<file path="src/rtl/fast_square_pkg.sv">
// Shared types and constants for the fast-square sweep sequencer.
package fast_square_pkg;

    localparam int unsigned TICK_W   = 16;
    localparam int unsigned SETTLE_W = 8;
    localparam int unsigned STEPS_W  = 6;
    localparam int unsigned ADDR_W   = 7;
    localparam int unsigned DATA_W   = 32;
    localparam int unsigned CFG_W    = 31;

    // serial_data field positions
    localparam int unsigned RECORD_LSB = 0;
    localparam int unsigned RECORD_MSB = 15;
    localparam int unsigned SETTLE_LSB = 16;
    localparam int unsigned SETTLE_MSB = 23;
    localparam int unsigned STEPS_LSB  = 24;
    localparam int unsigned STEPS_MSB  = 29;
    localparam int unsigned CONT_BIT   = 31;

    localparam logic [ADDR_W-1:0] DEF_CFG_ADDR = 7'd80;

    typedef enum logic [2:0] {
        ST_IDLE,
        ST_START,
        ST_SETTLE,
        ST_RECORD,
        ST_NEXT
    } state_t;

    // Packed sweep configuration: bit 30 of serial_data is dropped
    typedef struct packed {
        logic                continuous;
        logic [STEPS_W-1:0]  steps;
        logic [SETTLE_W-1:0] settle;
        logic [TICK_W-1:0]   record;
    } cfg_t;

    // Countdown preload: a phase of N ticks loads N-1, and 0 behaves as 1
    function automatic logic [TICK_W-1:0] ticks_to_load(input logic [TICK_W-1:0] ticks);
        return (ticks == '0) ? '0 : TICK_W'(ticks - TICK_W'(1));
    endfunction

endpackage

</file>
<file path="src/rtl/fs_tick_timer.sv">
// 16-bit load/countdown timer; zero is high once the count reaches 0.
module fs_tick_timer
    import fast_square_pkg::*;
(
    input  logic              clock,
    input  logic              reset,
    input  logic              load,
    input  logic [TICK_W-1:0] value,
    output logic              zero
);

    logic [TICK_W-1:0] count;

    // Load takes priority; otherwise count down and hold at zero
    always_ff @(posedge clock) begin
        if (reset) begin
            count <= '0;
        end else if (load) begin
            count <= value;
        end else if (count != '0) begin
            count <= TICK_W'(count - TICK_W'(1));
        end
    end

    assign zero = (count == '0);

endmodule

</file>
<file path="src/rtl/setting_reg.sv">
// Settings-bus register: captures data when its address is strobed.
module setting_reg #(
    parameter int unsigned       WIDTH    = 32,
    parameter logic [6:0]        MY_ADDR  = 7'd0,
    parameter logic [WIDTH-1:0]  AT_RESET = '0
) (
    input  logic             clock,
    input  logic             reset,
    input  logic             strobe,
    input  logic [6:0]       addr,
    input  logic [WIDTH-1:0] data_in,
    output logic [WIDTH-1:0] data_out
);

    // Output register, loaded with the reset default
    always_ff @(posedge clock) begin
        if (reset) begin
            data_out <= AT_RESET;
        end else if (strobe && (addr == MY_ADDR)) begin
            data_out <= data_in;
        end
    end

endmodule

</file>
<file path="src/rtl/fast_square_sweep_sched.sv">
// Fast-square sweep sequencer: steps the synthesizer and strobes the combiners.
module fast_square_sweep_sched
    import fast_square_pkg::*;
#(
    parameter logic [ADDR_W-1:0]   CFG_ADDR   = DEF_CFG_ADDR,
    parameter logic [TICK_W-1:0]   DEF_RECORD = 16'd35000,
    parameter logic [SETTLE_W-1:0] DEF_SETTLE = 8'd64,
    parameter logic [STEPS_W-1:0]  DEF_STEPS  = 6'd32
) (
    input  logic               clock,
    input  logic               reset,
    input  logic               trigger,
    input  logic               serial_strobe,
    input  logic [ADDR_W-1:0]  serial_addr,
    input  logic [DATA_W-1:0]  serial_data,
    output logic               rx_reset,
    output logic               rx_record,
    output logic               rx_next,
    output logic               freq_step_out,
    output logic [STEPS_W-1:0] step_index,
    output logic               busy,
    output logic               sweep_done
);

    localparam cfg_t CFG_DEFAULT = '{
        continuous: 1'b0,
        steps:      DEF_STEPS,
        settle:     DEF_SETTLE,
        record:     DEF_RECORD
    };

    state_t            state;
    state_t            next_state;
    logic [CFG_W-1:0]  cfg_in;
    logic [CFG_W-1:0]  shadow_bits;
    cfg_t              shadow;
    cfg_t              work;
    logic              trigger_q;
    logic              trigger_hold;
    logic              trigger_rise;
    logic              last_step;
    logic              timer_load;
    logic [TICK_W-1:0] timer_value;
    logic              timer_zero;
    logic              unused_cfg_bit;

    assign cfg_in         = {serial_data[CONT_BIT], serial_data[STEPS_MSB:RECORD_LSB]};
    assign unused_cfg_bit = serial_data[30];
    assign shadow         = cfg_t'(shadow_bits);
    assign trigger_rise   = trigger && !trigger_q && !trigger_hold;
    assign last_step      = (step_index == STEPS_W'(work.steps - STEPS_W'(1)));

    setting_reg #(
        .WIDTH    (CFG_W),
        .MY_ADDR  (CFG_ADDR),
        .AT_RESET (CFG_DEFAULT)
    ) u_cfg_reg (
        .clock    (clock),
        .reset    (reset),
        .strobe   (serial_strobe),
        .addr     (serial_addr),
        .data_in  (cfg_in),
        .data_out (shadow_bits)
    );

    fs_tick_timer u_timer (
        .clock (clock),
        .reset (reset),
        .load  (timer_load),
        .value (timer_value),
        .zero  (timer_zero)
    );

    // Trigger edge detect; a level held through reset must fall before it can fire again
    always_ff @(posedge clock) begin
        if (reset) begin
            trigger_q    <= 1'b0;
            trigger_hold <= trigger;
        end else begin
            trigger_q <= trigger;
            if (!trigger) begin
                trigger_hold <= 1'b0;
            end
        end
    end

    // State register
    always_ff @(posedge clock) begin
        if (reset) begin
            state <= ST_IDLE;
        end else begin
            state <= next_state;
        end
    end

    // Next-state decode and timer preload on entry to a timed phase
    always_comb begin
        next_state  = state;
        timer_load  = 1'b0;
        timer_value = '0;
        case (state)
            ST_IDLE: begin
                if (trigger_rise && (shadow.steps != '0)) begin
                    next_state = ST_START;
                end
            end
            ST_START: begin
                next_state = ST_SETTLE;
            end
            ST_SETTLE: begin
                if (timer_zero) begin
                    next_state = ST_RECORD;
                end
            end
            ST_RECORD: begin
                if (timer_zero) begin
                    next_state = ST_NEXT;
                end
            end
            ST_NEXT: begin
                if (!last_step) begin
                    next_state = ST_SETTLE;
                end else if (work.continuous && (shadow.steps != '0)) begin
                    next_state = ST_START;
                end else begin
                    next_state = ST_IDLE;
                end
            end
            default: begin
                next_state = ST_IDLE;
            end
        endcase
        if ((next_state == ST_SETTLE) && (state != ST_SETTLE)) begin
            timer_load  = 1'b1;
            timer_value = ticks_to_load(TICK_W'(work.settle));
        end else if ((next_state == ST_RECORD) && (state != ST_RECORD)) begin
            timer_load  = 1'b1;
            timer_value = ticks_to_load(work.record);
        end
    end

    // Registered strobes, working config capture and step index
    always_ff @(posedge clock) begin
        if (reset) begin
            rx_reset      <= 1'b0;
            rx_record     <= 1'b0;
            rx_next       <= 1'b0;
            freq_step_out <= 1'b0;
            busy          <= 1'b0;
            sweep_done    <= 1'b0;
            step_index    <= '0;
            work          <= '0;
        end else begin
            rx_reset      <= (next_state == ST_START);
            rx_record     <= (next_state == ST_RECORD);
            rx_next       <= (next_state == ST_NEXT);
            freq_step_out <= (next_state == ST_NEXT);
            busy          <= (next_state != ST_IDLE);
            sweep_done    <= (next_state == ST_NEXT) && last_step;
            if (next_state == ST_START) begin
                work       <= shadow;
                step_index <= '0;
            end else if (state == ST_NEXT) begin
                step_index <= last_step ? '0 : STEPS_W'(step_index + STEPS_W'(1));
            end
        end
    end

endmodule

</file>
<file path="config.mk">
export PLATFORM = asap7
export DESIGN_NAME = fast_square_sweep_sched
export DESIGN_NICKNAME = d
export VERILOG_FILES = /design/src/rtl/fast_square_pkg.sv /design/src/rtl/fs_tick_timer.sv /design/src/rtl/setting_reg.sv /design/src/rtl/fast_square_sweep_sched.sv
export SDC_FILE = /design/constraint.sdc
export NUM_CORES = 1
export LEC_CHECK = 0
export CAP_MARGIN = 20
export CORE_MARGIN = 0.5
export CORE_UTILIZATION = 50
export CORNER = BC
export CTS_CLUSTER_SIZE = 30
export DETAILED_ROUTE_END_ITERATION = 7
export DONT_BUFFER_PORTS = 1
export PLACE_DENSITY = 0.78
export SKIP_CTS_REPAIR_TIMING = 1
export SLEW_MARGIN = 0
export SYNTH_ARGS = -nofsm -noshare
export SYNTH_HDL_FRONTEND = slang
export SYNTH_SLANG_ARGS = --single-unit
</file>
<file path="constraint.sdc">
# times in ps, capacitances in fF
create_clock -name clock -period 450 [get_ports clock]
set_clock_uncertainty 15 [all_clocks]
set_input_delay 90 -clock clock [delete_from_list [all_inputs] [get_ports clock]]
set_output_delay 90 -clock clock [all_outputs]
set_load 5 [all_outputs]
</file>
==> metrics.yaml, run 1 <==
ir_drop_mv: 3.92
ys_warn_count: 1
dpl.hpwl_um: 742
rows: 43
grt_max_degree: 63
dieArea_um2: 162
htree_num_levels: 3
crit_type: "reg2reg"
clk_latency_ps: 50
synth_top_area_share_pct: 39.3
die_x_um: 12.7
postRouteAntennaNets: 0
ys_seq_elements: 93
p_total_uw: 946
totalWireLength_um: 1070
pin_count: 55
power.leakage_uw: 0.0429
post-route-min-period_ps: 333
clk_pin_slew_ps: 24
fillers: 632
layout_common_cells: "93 x DFFHQNx1, 46 x NAND2x1, 40 x OA211x2, 40 x OA21x2, 33 x AOI211x1"
drtPass1Iterations: 4
cts_tree: "done"
setup-tns-final_ps: 0
syn-cell-area_um2: 69.0
setup-violations-final: 0
viasPerCell: 7.61
syn-instance-count: 485
num_antenna_cells: 0
synthTopCellsByArea: "DFFHQNx1 39%, AOI211x1 8.4%, OA211x2 6.8%, OA21x2 5.9%, NAND2x1 5.8%"
grt_pass1_vias: 3996
port_buffers: 0
numClockSinks: 93
start_util_pct: 51.0
register_area_um2: 27.1
fin_crit_sh_pct: 74.0
route.detailed.drc: 0
final_nets: 512
wl_per_cell_um: 1.91
startpoint_type: "flip-flop"
crit_required_ps: 476
die_y_um: 12.7
dpl_cell_area_um2: 69.3
clk_path_buf_depth: 2
synth-seq-area-share_pct: 39.3
arrival_ps: 359
ys_types: 35
maxCapViolations: 0
design_area_um2: 71.7
multi_input_area_um2: 38.3
syn_nets: 528
grt_setup_unrepaired: "false"
gp_routability_congestion: 0.587
fmax_mhz: 3000
syn_area_per_cell_um2: 0.142
cts-root-buf: "BUFx4"
slew_viol_final: 0
final_core_util_pct: 52.9
area_growth_pct: 3.87
worst_pin_slew_ps: 191
grt-ovfl-total: 0
cp_max_fo: 33
hold_class: "reg2reg"
cts_inserted_buffers: 9
final_common_cell: "DFFHQNx1"
power_density_mw_per_mm2: 13200
cp-end-kind: "flip-flop"
gr-usage-all-layers_pct: 8.28
design.core.area_um2: 135
drtIter0Drc: 115
slew_headroom_pct: 40.4
hold_ws_ps: 22.6
synth_top_cell_by_area: "DFFHQNx1"
final_layout_size_suffix_gt1_share_pct: 33.5
vias: 4259
hold_viol: 0
outcome: "finished clean"
grt_pass1_wl_um: 1800
## routing by layer
layer	global-route usage [%]	up-vias	part of all wire, %	wire (um)
M1	-	1715	-	-
M2	20.1	2313	42	450
M3	15.9	193	48	517
M4	2.18	38	6.9	74
M5	2.28	0	2.4	26
M6	0	0	0	0
M7	0	-	0	0
## cells by family (layout without fill, tap and decap cells)
logic type             after synthesis  in the layout  share of synthesized area (%)
AND/OR/NAND/NOR                    156            156                           21.4
AO/OA/AOI/OAI                      151            151                           27.2
flip-flops                          93             93                           39.3
buffers and inverters               55             44                           5.16
XOR/XNOR                            30             30                           7.01
## final timing paths
kind | from | end | slack [ps] | cells after the start
setup / recovery | step_index[5] | work[26] | 117 | 8
hold / removal | trigger_hold | trigger_hold | 23 | 1
setup reg to reg | step_index[5] | work[26] | 117 | 8
hold reg to reg | trigger_hold | trigger_hold | 23 | 1
## through the flow
step                std cells  setup slack [ps]
global placement          544               120
floorplan                 485               184
detailed placement        544               115
CTS                       560               116
global route              560               108
finish                    560               117
## report_power, final
group | internal [uW] | total [uW] | switching, uW
sequential | 367 | 404 | 37.5
clock | 88.7 | 209 | 120
combinational | 195 | 332 | 137
## cells in the mapped netlist, drive strengths merged
| cell type | count |
|---|---|
| AND2 | 17 |
| AO32 | 5 |
| OAI21 | 4 |
| AND5 | 8 |
| AND4 | 9 |
| OR5 | 2 |
| OR4 | 5 |
| AO221 | 1 |
| NAND3 | 3 |
| BUF | 29 |
| OR3 | 14 |
| NOR3 | 4 |
| AOI22 | 1 |
| AO22 | 3 |
| AO21 | 14 |
| OA31 | 1 |
| NAND2 | 46 |
| NOR2 | 10 |
| OA21 | 40 |
| INV | 26 |
| OR2 | 10 |
| AOI211 | 33 |
| XOR2 | 7 |
| XNOR2 | 23 |
| AOI21 | 9 |
| OA211 | 40 |
| AND3 | 28 |
| DFFHQN | 93 |
## flip-flops by register name (all words and copies together) (netlist names)
name,count
rx_reset,1
work,31
sweep_done,1
u_cfg_reg.data_out,31
busy,1
u_timer.count,16
trigger_hold,1
trigger_q,1
step_index,6
state,3
rx_record,1
## final cells by class
class,instances,area share (%)
multi-input cells,337,53.5
flip-flops and latches,93,37.8
well taps,86,3.50
clock buffers,10,1.89
inverters,26,1.61
clock inverters,6,1.42
repair buffers,2,0.244
## worst max-delay path, cell delays in order, from the launching register on
cell and delay (ps):
DFFHQNx1 54, XNOR2x1 28, OA211x2 33, AO21x1 23, OR4x1 29, OA21x2 48
NOR2x2 13, BUFx3 40, OA211x2 32
(Power assumes the default switching activity.)
==> run 2: changes to the inputs <==
PLACE_DENSITY = 0.8   (was 0.78)
clock period = 289 ps   (was 450 ps; I/O delays follow)
==> run 2 against run 1 <==
Against the previous run: global-route usage grew 0.24 points; worst setup slack lost 100 ps; sequential share of layout area shrank 2.1 points; wire length grew 7.2%; register-to-register slack lost 100 ps; highest routed layer unchanged; die area is the same; critical path type unchanged; combinational power grew 73%; sequential cell count is the same.
==> metrics.yaml, run 2 (synthesis results as in run 1) <==
power.leakage_uw: 0.0478  # +11%
arrival_ps: 295  # -64 ps
startpoint_type: "flip-flop"
cp_max_fo: 29  # -12%
hold_class: "in2reg"
rows: 43  # unchanged
hold-path-endpoint: "trigger_hold"
maxCapViolations: 0  # unchanged
layout_common_cells: "93 x DFFHQNx1, 46 x NAND2x1, 40 x OA211x2, 40 x OA21x2, 33 x AOI211x1"
vias: 4532  # +6.4%
grt_setup_unrepaired: "false"
die_x_um: 12.7  # unchanged
reg2reg_to: "work[13]"
worst_pin_slew_ps: 185  # -5.66 ps
htree_num_levels: 3  # unchanged
drtIter0Drc: 164  # +43%
reg_top3: "u_cfg_reg.data_out x31, work x31, u_timer.count x16"
clk_path_buf_depth: 2  # unchanged
pwr-share-seq_pct: 39.9  # -2.9 points
gp_routability_congestion: 0.556  # -5.2%
hold_ws_ps: 4.97  # -17.6 ps
grt-ovfl-total: 0  # unchanged
fin_cells: 608  # +8.6%
r2r_start: "step_index[5]"
p_comb_share_pct: 36.8  # +1.7 points
ff2ff_path_depth: 8  # unchanged
grt_pass1_vias: 4181  # +4.6%
final_layout_size_suffix_gt1_share_pct: 39.7  # +6.1 points
clk_latency_ps: 49  # about the same
viasPerCell: 7.45  # -2.0%
pwr-share-clk_pct: 23.3  # +1.2 points
slew_headroom_pct: 42.2  # +1.8 points
fin_crit_sh_pct: 94.4  # +20 points
power_density_mw_per_mm2: 20500  # +56%
final_common_cell: "DFFHQNx1"
setup-tns-final_ps: 0  # unchanged
min-delay-start: "trigger"
cp-end-kind: "flip-flop"
sw_frac_of_total_pct: 30.1  # -1.0 points
cts_tree: "done"
wl_per_cell_um: 1.88  # -1.3%
port_buffers: 0  # unchanged
design.core.area_um2: 135  # unchanged
setup-violations-final: 0  # unchanged
post-route-min-period_ps: 273  # -60.4 ps
route.detailed.drc: 0  # unchanged
area_growth_pct: 9.95
clk_pin_slew_ps: 22  # -2 ps
cts_inserted_buffers: 9  # unchanged
num_antenna_cells: 0  # unchanged
totalWireLength_um: 1150  # +7.2%
grt_max_degree: 48  # -24%
cts-root-buf: "BUFx4"
crit_type: "reg2reg"
postRouteAntennaNets: 0  # unchanged
intPower_uw: 1090  # +67%
grt_pass1_wl_um: 1850  # +3.0%
drtPass1Iterations: 4  # unchanged
outcome: "finished clean"
ir_drop_mv: 6.70  # +71%
slew_viol_final: 0  # unchanged
die_y_um: 12.7  # unchanged
holdPathStages: 3  # +2
numClockSinks: 93  # unchanged
fmax_mhz: 3670  # +22%
final_nets: 560  # +9.4%
reg2reg_setup_slack_ps: 16  # -101 ps
crit_required_ps: 311  # -165 ps
dpl.hpwl_um: 810  # +9.2%
dieArea_um2: 162  # unchanged
pin_count: 55  # unchanged
gr-usage-all-layers_pct: 8.52  # +0.24 points
switchingPower_uw: 469  # +59%
dp.cells: 567  # +4.2%
start_util_pct: 51.0  # unchanged
final_core_util_pct: 56.0  # +3.1 points
hold_viol: 0  # unchanged
==> run 2: cell types whose count changed in the layout (fill, tap and decap cells not counted) <==
cell / change
BUFx2: +26
BUFx24: +1
BUFx3: +15
BUFx6f: +8
CKINVDCx5p33: -2
INVx3: -1
INVx5: +1
==> run 2: worst max-delay path, cell delays in order (launching register included) <==
cell      delay, ps
DFFHQNx1         47
XNOR2x1          25
OA211x2          32
AO21x1           23
OR4x1            29
OA21x2           26
BUFx6f           23
OA21x2           24
AOI211x1         10
==> run 2: power groups by stage <==
stage / logic [uW] / registers [uW] / clock network, uW
CTS: 557 / 622 / 365
finish: 573 / 622 / 363
floorplan: 496 / 643 / 0
detailed placement: 554 / 642 / 0
global placement: 549 / 640 / 0
global route: 594 / 626 / 377
==> run 2: final cells by class <==
type | count | area, um2
fill | 620 | 59.5
multi-input combinational | 337 | 38.3
sequential | 93 | 27.1
timing repair buffer | 50 | 4.48
tap | 86 | 2.51
clock buffer | 12 | 1.87
inverter | 26 | 1.15
clock inverter | 4 | 0.408
==> run 2: layer usage <==
metal | up-vias | wire length, um | track usage [%]
M1 | 1811 | - | -
M2 | 2451 | 467 | 20.3
M3 | 226 | 576 | 16.8
M4 | 44 | 71 | 2.13
M5 | 0 | 29 | 2.40
M6 | 0 | 0 | 0
M7 | - | 0 | 0
==> run 2: stage by stage <==
stage          instance area, um2  total power, uW  setup slack (ps)
4_1_cts                      74.1             1540              17.6
3_3_place_gp                 71.8             1190              16.0
5_1_grt                      75.9             1600              11.4
3_5_place_dp                 71.8             1200              13.6
6_report                     75.9             1560              16.3
2_1_floorplan                69.0             1140              23.1
==> run 2: how the worst max path moves through the flow <==
stage                                 from               end  slack, ps  cells past startpoint
final                        step_index[5]          work[13]         16                      8
after global routing         step_index[5]          work[14]         11                      8
after CTS                    step_index[5]          work[23]         18                      8
after detailed placement     step_index[5]          work[23]         14                      8
after global placement       step_index[5]          work[26]         16                      8
after floorplan           u_timer.count[0]  u_timer.count[6]         23                      7
==> run 3: changes to the inputs <==
CELL_PAD_IN_SITES_DETAIL_PLACEMENT = 0   (was default)
CELL_PAD_IN_SITES_GLOBAL_PLACEMENT = 1   (was default)
CORE_UTILIZATION = 46   (was 50)
PLACE_DENSITY = 0.88   (was 0.8)
SLEW_MARGIN = 20   (was 0)
==> run 3 against run 2 <==
Against the previous run: wire length up 1.2%; sequential cell count unchanged; power down 0.18%; maximum frequency down 3.1%; sequential power about the same; utilization down 4.9 points; critical path depth unchanged; die area up 8.0%; register-to-register slack worse by 9 ps; non-clock buffer count down 5; critical path type unchanged; critical endpoint unchanged; highest routed layer unchanged.
==> metrics.yaml, run 3 (synthesis results as in run 1) <==
outcome: "finished clean"
dpl.hpwl_um: 804  # -0.73%
area_growth_pct: 9.80
grt_setup_unrepaired: "false"
final_layout_size_suffix_gt1_share_pct: 39.3  # -0.39 points
cts-root-buf: "BUFx4"
switchingPower_uw: 469  # about the same
critPathMaxStageDelay_ps: 48  # about the same
crit_type: "reg2reg"
final_common_cell: "DFFHQNx1"
arrival_ps: 303  # +8 ps
rows: 45  # +4.7%
setup-violations-final: 0  # unchanged
maxCapViolations: 0  # unchanged
fin_crit_sh_pct: 97.4  # +3.1 points
start_util_pct: 46.5  # -4.4 points
die_x_um: 13.2  # +3.9%
gr-usage-all-layers_pct: 8.02  # -0.50 points
post-route-min-period_ps: 282  # +8.83 ps
die_y_um: 13.2  # +3.9%
fmax_mhz: 3550  # -3.1%
cp-end-kind: "flip-flop"
cp_cell_sequence: "XNOR2x1, OA211x2, AO21x1, OR4x1, OA21x2, BUFx6f, OA21x2, AOI211x1"
critical_path.slowest_cell: "DFFHQNx1"
route.detailed.drc: 0  # unchanged
grt-ovfl-total: 0  # unchanged
power_density_mw_per_mm2: 20500  # about the same
final_nets: 555  # -0.89%
reg_top3: "u_cfg_reg.data_out x31, work x31, u_timer.count x16"
layout_common_cells: "93 x DFFHQNx1, 45 x NAND2x1, 40 x OA211x2, 40 x OA21x2, 33 x AOI211x1"
grt_max_degree: 48  # unchanged
totalWireLength_um: 1160  # +1.2%
vias: 4515  # -0.38%
sw_frac_of_total_pct: 30.2  # +0.072 points
hold_class: "in2reg"
crit_top_cell: "OA21x2"
clk_latency_ps: 50  # about the same
cp_max_fo: 23  # -21%
slew_viol_final: 0  # unchanged
hold_viol: 0  # unchanged
gp_routability_congestion: 0.565  # +1.5%
pin_count: 55  # unchanged
intPower_uw: 1090  # -0.29%
pwr-share-seq_pct: 40.0  # about the same
clk_path_buf_depth: 2  # unchanged
worst_pin_slew_ps: 188  # +3.30 ps
viasPerCell: 7.44  # -0.21%
postRouteAntennaNets: 0  # unchanged
numClockSinks: 93  # unchanged
port_buffers: 0  # unchanged
startpoint_type: "flip-flop"
grt_pass1_vias: 4188  # +0.17%
ir_drop_mv: 5.92  # -12%
dieArea_um2: 176  # +8.0%
pwr-share-clk_pct: 23.9  # +0.6 points
wl_per_cell_um: 1.91  # +1.4%
htree_num_levels: 3  # unchanged
grt_pass1_wl_um: 1870  # +1.1%
slew_headroom_pct: 41.1  # -1.0 points
num_antenna_cells: 0  # unchanged
p_comb_share_pct: 36.1  # -0.7 points
cts_tree: "done"
design.core.area_um2: 148  # +9.5%
crit_required_ps: 311  # about the same
cts_inserted_buffers: 9  # unchanged
drtPass1Iterations: 4  # unchanged
hold_ws_ps: 4.29  # -0.685 ps
drtIter0Drc: 146  # -11%
clk_pin_slew_ps: 23  # about the same
setup-tns-final_ps: 0  # unchanged
power.leakage_uw: 0.0467  # -2.1%
==> run 3: cell count changes in the layout (fill, tap and decap cells not counted), sizes merged <==
cell,previous run,this run
BUF,62,58
CKINVDC,0,2
INV,30,27
==> run 3: layout make-up <==
type	instances	area, um2
Fill cell	704	72.5
Multi-Input combinational cell	337	38.4
Sequential cell	93	27.1
Timing Repair Buffer	45	3.75
Tap cell	90	2.62
Clock buffer	13	1.98
Inverter	26	1.15
Clock inverter	3	0.744
==> run 3: critical path: cells and delay by family (launching register included) <==
kind            cells  cell delay (ps)
flops               1               48
buf+inv             1               24
xor+xnor            1               26
simple gates        1               29
compound gates      5              118
==> run 3: metal layers <==
layer  routed length (um)  vias to the layer above  track usage [%]
M1                      -                     1802                -
M2                    475                     2454             19.5
M3                    568                      224             15.5
M4                     87                       35             1.74
M5                     27                        0             2.40
M6                      0                        0                0
M7                      0                        -                0
==> run 3: worst paths after layout <==
kind	cells after the start	startpoint	end	slack, ps
setup / recovery	8	step_index[5]	work[13]	7
hold / removal	3	trigger	trigger_hold	4
setup reg to reg	8	step_index[5]	work[13]	7
hold reg to reg	1	trigger_hold	trigger_hold	23
==> run 3: through the flow <==
stage / instance area (um2) / cells / utilization, % / setup slack, ps / power (uW)
4_1_cts: 73.8 / 582 / 49.8 / -1.14 / 1540
2_1_floorplan: 69.0 / 485 / - / 23.1 / 1140
5_1_grt: 75.8 / 607 / 51.1 / 1.36 / 1600
3_3_place_gp: 71.1 / 566 / 48.0 / 4.70 / 1180
3_5_place_dp: 71.1 / 566 / 48.0 / -0.199 / 1180
6_report: 75.8 / 607 / 51.1 / 7.43 / 1550
==> run 3: power by group through the flow <==
| stage | clock network, uW | logic, uW | registers, uW |
|---|---|---|---|
| after global placement | 0 | 536 | 640 |
| after CTS | 373 | 543 | 622 |
| final | 372 | 561 | 622 |
| after detailed placement | 0 | 541 | 643 |
| after global routing | 388 | 583 | 626 |
| after floorplan | 0 | 496 | 643 |
